File: src/rtl/sample_fade_stage.sv
// Output conditioning stage ahead of the codec: linear fade-in/out gain plus
// static shift attenuation, all advancing once per codec frame.
module sample_fade_stage #(
    parameter int SAMPLE_WIDTH = 18,
    parameter int FADE_LOG2    = 6,
    parameter int VOL_WIDTH    = 3
) (
    input  logic                    clk,
    input  logic                    reset,
    input  logic                    new_frame,
    input  logic                    play_enable,
    input  logic [SAMPLE_WIDTH-1:0] sample_in,
    input  logic [VOL_WIDTH-1:0]    volume,
    output logic [SAMPLE_WIDTH-1:0] sample_out,
    output logic                    muted,
    output logic                    fade_busy
);

    localparam int GAIN_W = FADE_LOG2 + 1;
    localparam int PROD_W = SAMPLE_WIDTH + FADE_LOG2 + 1;
    localparam logic [GAIN_W-1:0] GMAX = GAIN_W'(1) << FADE_LOG2;

    typedef enum logic [1:0] {
        MUTED    = 2'd0,
        FADE_IN  = 2'd1,
        PLAYING  = 2'd2,
        FADE_OUT = 2'd3
    } state_t;

    state_t                    state_q, state_nxt;
    logic [GAIN_W-1:0]         gain_q, gain_nxt;
    logic signed [PROD_W-1:0]  prod_p0;
    logic signed [SAMPLE_WIDTH-1:0] scaled_p0;
    logic signed [SAMPLE_WIDTH-1:0] sample_p1;

    // Both shifts floor toward -inf; the result always fits the sample width
    // because gain never exceeds 2**FADE_LOG2, so truncation needs no saturation.
    function automatic logic signed [SAMPLE_WIDTH-1:0] attenuate(
        input logic signed [PROD_W-1:0] prod,
        input logic [VOL_WIDTH-1:0]     vol
    );
        return SAMPLE_WIDTH'((prod >>> FADE_LOG2) >>> vol);
    endfunction

    // Stage p0: gain multiply and attenuation, using the pre-step gain
    always_comb begin
        prod_p0   = $signed(sample_in) * $signed({1'b0, gain_q});
        scaled_p0 = attenuate(prod_p0, volume);
    end

    always_comb begin
        gain_nxt  = gain_q;
        state_nxt = state_q;
        if (new_frame) begin
            if (play_enable)
                gain_nxt = (gain_q == GMAX) ? GMAX : gain_q + GAIN_W'(1);
            else
                gain_nxt = (gain_q == '0) ? '0 : gain_q - GAIN_W'(1);

            if (play_enable)
                state_nxt = (gain_nxt == GMAX) ? PLAYING : FADE_IN;
            else
                state_nxt = (gain_nxt == '0) ? MUTED : FADE_OUT;
        end
    end

    // Stage p1: registered result held for the codec until the next frame
    always_ff @(posedge clk or negedge reset) begin
        if (!reset) begin
            sample_p1 <= '0;
            gain_q    <= '0;
            state_q   <= MUTED;
        end else begin
            gain_q  <= gain_nxt;
            state_q <= state_nxt;
            if (new_frame)
                sample_p1 <= scaled_p0;
        end
    end

    assign sample_out = sample_p1;
    assign muted      = (state_q == MUTED);
    assign fade_busy  = (state_q == FADE_IN) || (state_q == FADE_OUT);

endmodule
File: config.mk
export PLATFORM = asap7
export DESIGN_NAME = sample_fade_stage
export DESIGN_NICKNAME = d
export VERILOG_FILES = /design/src/rtl/sample_fade_stage.sv
export SDC_FILE = /design/constraint.sdc
export NUM_CORES = 1
export LEC_CHECK = 0
export BUFFER_PORTS_ARGS = -buffer_cell BUFx2_ASAP7_75t_R
export CORE_MARGIN = 1.5
export CORE_UTILIZATION = 43
export CORNER = TC
export CTS_BUF_LIST = BUFx8_ASAP7_75t_R
export DETAILED_ROUTE_END_ITERATION = 8
export PLACE_DENSITY = 0.71
export SKIP_CTS_REPAIR_TIMING = 1
export SLEW_MARGIN = 20
export SYNTH_ARGS = -nofsm -noshare
export SYNTH_HDL_FRONTEND = slang
export SYNTH_SLANG_ARGS = --single-unit
File: constraint.sdc
# times in ps, capacitances in fF
create_clock -name clk -period 1065 [get_ports clk]
set_input_delay 213 -clock clk [delete_from_list [all_inputs] [get_ports clk]]
set_output_delay 213 -clock clk [all_outputs]
set_load 0.5 [all_outputs]
* Word-level counts from Yosys, hierarchy flattened
Index checks and enable logic that the tools add are counted.
** Word-level totals
- Bits in registers :: 27
- Bits in latches :: 0
- Bits in writable memories :: 0
- Bits in read-only memories :: 0
- Bits of input ports :: 25
- Output and inout port bits :: 20
- Logic and storage cells :: 22
- Memories kept :: 0
** Operators by class
- Add/sub/neg operators :: 2
- Multipliers :: 1
- Divide/modulo/power cells :: 0
- $lt $le $gt $ge :: 0
- Eq/ne operators :: 4
- Shift-type cells :: 1
- Mux-type cells :: 7
- Bitwise gates (word level) :: 0
- Reduce and logical (&&, ||, !) cells :: 4
** Operators with widths (count)
- two-way mux 7 bit :: 4
- multiplier 18 x 8 -> 25 bit :: 1
- >>> shifter 19 x 3 -> 18 bit :: 1
- equality test 7 bit, second input constant :: 2
- logical NOT 7 bit :: 2
- adder 7 x 1 -> 7 bit, second input constant :: 1
- subtractor 7 x 1 -> 7 bit, second input constant :: 1
- two-way mux 2 bit :: 3
- equality test 2 x 1 -> 1 bit, second input constant :: 1
- equality test 2 bit, second input constant :: 1
- logical NOT 2 bit :: 1
- logical OR 1 bit :: 1

* Longest topological paths before layout
Gate-level depths: netlist of run 1.
- Word-level depth :: 7
- Mapped depth :: 23

* Worst setup path after synthesis of run 1
OpenSTA, ideal clock, no wires.
- Path type :: input to register
- Start point :: in sample_in[11]
- End point :: reg sample_p1[7], in the netlist sample_out[7]
- Setup time :: 8.5 ps
- Data arrival time :: 870.9 ps
- Slack :: 185.6 ps
- Cell stages on the path :: 20
- Buffers on the path :: 1
- Cell sequence :: BUFx2 -> AND2x2 -> FAx1 -> INVx1 -> FAx1 -> INVx1 -> FAx1 -> INVx1 -> FAx1 -> OR2x2 -> MAJx2 -> MAJx2 -> MAJx2 -> AND3x1 -> OA211x2 -> OA21x2 -> OR3x1 -> OA211x2 -> AO211x2 -> OA211x2
** Between the ends
- Longest elaborated chain between the ends :: 2
** RTL lines
- from (decl) :: RTL line 12 : input logic [SAMPLE_WIDTH-1:0] sample_in,
- multiplier 18 x 8 -> 25 bit :: RTL line 47 : prod_p0 = $signed(sample_in) * $signed({1'b0, gain_q});
- >>> shifter 19 x 3 -> 18 bit :: RTL line 42 : return SAMPLE_WIDTH'((prod >>> FADE_LOG2) >>> vol);
- to (signal assigned) :: RTL line 77 : sample_p1 <= scaled_p0;
- to (decl) :: RTL line 34 : logic signed [SAMPLE_WIDTH-1:0] sample_p1;
No other way between the ends.
A chain may end at the register's enable or synchronous reset.

* Worst setup path in the final report of run 1
- Start point :: reg gain_q[2]
- End point :: reg sample_p1[7], in the netlist sample_out[7]
** Between the ends
- Longest elaborated chain between the ends :: 2
** RTL lines
- from (decl) :: RTL line 31 : logic [GAIN_W-1:0] gain_q, gain_nxt;
- from (signal assigned) :: RTL line 74 : gain_q <= gain_nxt;
- multiplier 18 x 8 -> 25 bit :: RTL line 47
- >>> shifter 19 x 3 -> 18 bit :: RTL line 42
No other way between the ends.

==> metrics.txt, run 1 <==
run status=complete, no violations; CTS max path bufs=2; routed len/inst=1.877 um; main combinational cell family by area after synthesis=simple AND/OR/NAND/NOR gates; Area Overhead vs Synth=4.047%; RSZ-0062 raised after global routing=false; DRC Markers=0; CP required=1107 ps; CP Max Fanout=22; Worst Setup Start Kind=register; CTS clk-pin slew, worst paths=18 ps; Starting Density=44.09%; shortest period the worst path allows=870.9 ps; total grt overflow=0; DRT M2 WL=834 um; syn_area_per_cell=0.1124 um2; Yosys cell types=43; Async SR Flop Fraction=100.0%; worst min path class=reg2reg; headroom to the max-slew limit=45.56%; sequential area share after synthesis=9.599%; Post-Syn Area=106.6 um2; largest net degree at the start of global routing=42; FP Rows=57; final period utilization=81.77%; commonest non-fill, non-tap cell in the layout=INVx1; All-Layer GR Usage=7.013%; HPWL Detailed=1675 um; final hold vios=0; WL M3=998 um; hold slack=56.63 ps; vias in the first global route=7,150; simple-gate share of the synthesized area=27.58%; xor/xnor share of the synthesized area=9.052%; Compound-Gate Fraction of Synth Area=22.70%; # fillers=1,346; most frequent cells in the layout=INVx1 (183), AND2x2 (125), FAx1 (87), NAND2x1 (47), BUFx2 (44); core footprint=241.8 um2; Clk Latency, worst-skew pair=47 ps; Die W=18.75 um; drt total wl=2035 um; DR vias=7,711; die area=351.4 um2; ys flop type=DFFASRHQNx1; sequential cell area=10.24 um2; Syn. warnings=1; Post-DRT Antenna Nets=0; Initial DRC Count=177; worst slew pin tran=174.2 ps; DR pass1 iterations=3; first-pass GRT wire length=3359 um; Worst Path Arrival=913 ps; Seq cells post-synth=27; maximum clock frequency=1.148 GHz; total CTS buffers=3; Finished Core Util=45.87%; synthesized-area fraction occupied by adder cells=19.36%; I/O pin cnt=45; # Max-Cap Violations=0; share of cells above drive strength 1=39.07%; Setup TNS=0 ps; Clock Skew=1.875 ps; TritonCTS clock tree=done; Multi-input gate area=83.91 um2; Slew Limit Fails=0; worst slack at placement=151.3 ps; Crit Path Category=reg2reg; Setup-failing EPs final=0; nets=1,083; routability cong.=0.5556; Setup crit end kind=register; diode count=0; H-tree depth=1; post-route setup slack=194.1 ps; post-synthesis cell count=949; CTS Sinks=27; Buffers on Ports=44; Vias/cell=7.113; die height=18.75 um; M4 wire length=172 um; Clock Tree Root=BUFx8
## state kept, by name, summed over array words and instances, names as in the netlist
register	flops
sample_out	18
gain_q	7
state_q	2
## final cells by class
type	count	area share, %
Clock buffer	3	0.4731
Sequential cell	27	9.226
Tap cell	114	2.996
Timing Repair Buffer	48	3.207
Tie cell	27	1.065
Inverter	185	7.347
Multi-Input combinational cell	679	75.63
Clock inverter	1	0.05257
## routing by layer
| layer | vias up | part of all wire [%] | GRT usage [%] |
|---|---|---|---|
| M6 | 0 | 0 | 0 |
| M1 | 2906 | - | - |
| M5 | 0 | 1.5 | 0.9894 |
| M3 | 351 | 49 | 14.21 |
| M2 | 4430 | 41 | 17.89 |
| M4 | 24 | 8.5 | 0.8380 |
| M7 | - | 0 | 0 |
## synth_stat cells (25+ instances only)
cell,instances,share of area [%]
DFFASRHQNx1,27,9.6
FAx1,87,17
AND2x2,125,10
XOR2x2,26,3.9
INVx1,183,7.5
NOR2x1,25,2.1
OA21x2,33,3.2
AND3x1,42,3.4
AO21x1,31,2.5
BUFx2,52,3.6
OR3x1,33,2.7
NAND2x1,47,3.9
XNOR2x2,32,4.8
OA211x2,36,3.9
## worst max-delay path: stages, from the launching register on
cell	delay, ps
DFFASRHQNx1	107
INVx2	62
AND2x2	47
FAx1	41
INVx1	18
FAx1	41
INVx1	20
FAx1	42
INVx1	20
FAx1	97
OR2x2	45
MAJx2	30
MAJx2	29
MAJx2	29
AND3x1	17
OA211x2	45
OA21x2	29
OR3x1	31
OA211x2	40
AO211x2	25
OA211x2	36
## per-stage QoR
step                      instance area [um2]  std cells
after floorplan                         107.8        975
after global placement                  110.4       1080
after detailed placement                110.4       1080
after CTS                               110.9       1084
after global routing                    110.9       1084
final                                   110.9       1084
## kinds of logic (layout without fill, tap and decap cells)
logic type,Yosys count,count (layout)
AOI/OAI and AO/OA,185,185
buffers and inverters,242,237
xor gates and xnor gates,60,60
and+or+nand+nor,325,325
other,1,27
DFF,27,27
adders and majority gates,109,109
## path summary, 6_finish.rpt
check	cells after the start	startpoint	slack, ps	endpoint
worst max register to register	20	gain_q[2]	194	sample_out[7]
worst max-delay path	20	gain_q[2]	194	sample_out[7]
worst min-delay path	1	sample_out[0]	57	sample_out[0]
worst min register to register	1	sample_out[0]	57	sample_out[0]
max in group asynchronous	1	reset	854	gain_q[3]
min in group asynchronous	1	reset	180	sample_out[17]
Power of run 1 is not shown: default switching activity piles up to over one toggle a cycle in this logic, so the estimate is an artifact.
==> inputs of run 2 (changes only) <==
- clock period: 1065 -> 810 ps (I/O delays scaled with it)
==> metrics.txt, run 2 (synthesized netlist as in run 1, its figures left out) <==
headroom to the max-slew limit=51.99%; maximum clock frequency=1.282 GHz; diode count=0; routability cong.=0.5497; FF-to-FF path depth=21; Setup-failing EPs final=0; Setup crit end kind=register; total CTS buffers=3; sink of the worst hold path=sample_out[0]; Starting Density=44.09%; Clock Skew=1.753 ps; CTS clk-pin slew, worst paths=18 ps; largest net degree at the start of global routing=42; commonest non-fill, non-tap cell in the layout=INVx1; nets=1,135; DR pass1 iterations=4; r2r setup slk=37 ps; die area=351.4 um2; DRC Markers=0; Finished Layout Cells=1,136; run status=complete, no violations; final period utilization=96.32%; most frequent cells in the layout=INVx1 (183), AND2x2 (122), FAx1 (87), BUFx3 (52), NAND2x1 (47); DR vias=7,888; Area Overhead vs Synth=8.724%; Post-DRT Antenna Nets=0; Crit Reg-Reg Startpoint=gain_q[4]; Critical Path, Cell by Cell=BUFx2 > BUFx3 > AND2x2 > FAx1 > INVx1 > FAx1 > INVx1 > FAx1 > INVx1 > FAx1 > OR2x2 > OAI21x1 > AO32x1 > NAND2x1 > OA211x2 > OA211x2 > OR3x1 > OA211x2 > OR3x1 > OA211x2; HPWL Detailed=1756 um; Placed Cells=1,130; Initial DRC Count=176; min-delay src=sample_out[0]; core footprint=241.8 um2; # Max-Cap Violations=0; CP required=852 ps; vias in the first global route=7,248; share of cells above drive strength 1=42.17%; H-tree depth=1; Clk Latency, worst-skew pair=47 ps; CTS Sinks=27; Critical Path Max Stage Delay=89 ps; Worst Path Arrival=822 ps; Vias/cell=6.944; Crit Path Category=in2reg; Die W=18.75 um; I/O pin cnt=45; Clock Tree Root=BUFx8; Setup TNS=0 ps; CP Max Fanout=8; CP max-delay cell=FAx1; TritonCTS clock tree=done; routed len/inst=1.811 um; final instance area=115.9 um2; All-Layer GR Usage=7.209%; RSZ-0062 raised after global routing=false; CTS max path bufs=2; Worst Setup Start Kind=input port; drt total wl=2057 um; final hold vios=0; first-pass GRT wire length=3441 um; Largest register FFs=18; worst slew pin tran=153.6 ps; Post-DP Area=115.1 um2; hold slack=56.86 ps; total grt overflow=0; FP Rows=57; die height=18.75 um; WHS Path Cells=1; Slew Limit Fails=0; worst min path class=reg2reg; Buffers on Ports=44; RR Endpoint=sample_out[7]; shortest period the worst path allows=780.2 ps
-- run 2: changes by cell type in the layout (fill, tap and decap cells not counted), sizes merged --
cell	before	now
BUF	51	103
-- run 2: critical path: cells and delay by family --
| family | cells | cell delay [ps] |
|---|---|---|
| simple gates | 5 | 152 |
| buf+inv | 5 | 97 |
| compound gates | 6 | 197 |
| fa+ha+maj | 4 | 211 |
-- run 2: per-layer routing --
layer  wire length (um)  GRT usage [%]  vias to the layer above  part of all wire (%)
M1                    -              -                     3010                     -
M5                   30          1.047                        2                   1.5
M7                    0              0                        -                     0
M3                 1015          14.32                      374                    49
M4                  177         0.8939                       21                   8.6
M6                    0              0                        0                     0
M2                  833          18.66                     4481                    40
-- run 2: final cells by class --
cell class                 instances  area [um2]
timing repair buffer             100       8.340
multi-input combinational        679       84.08
sequential                        27       10.24
clock inverter                     1     0.08748
clock buffer                       3      0.5249
tie                               27       1.181
fill                            1305       125.9
tap                              114       3.324
inverter                         185       8.150
-- run 2: per-stage QoR --
stage,utilization (%),setup slack (ps)
6_report,47.94,29.79
3_3_place_gp,47.59,-13.77
2_1_floorplan,-,0.6709
4_1_cts,47.84,33.23
3_5_place_dp,47.59,-19.51
5_1_grt,47.94,4.270
-- run 2: worst max path at each step --
| stage | startpoint | end | cells past startpoint |
|---|---|---|---|
| after floorplan | sample_in[10] | sample_out[7] | 20 |
| after global placement | sample_in[10] | sample_out[4] | 18 |
| after detailed placement | sample_in[10] | sample_out[4] | 18 |
| after CTS | sample_in[10] | sample_out[4] | 18 |
| after global routing | sample_in[5] | sample_out[7] | 20 |
| final | sample_in[5] | sample_out[7] | 20 |
Power of run 2 is left out for the same reason.
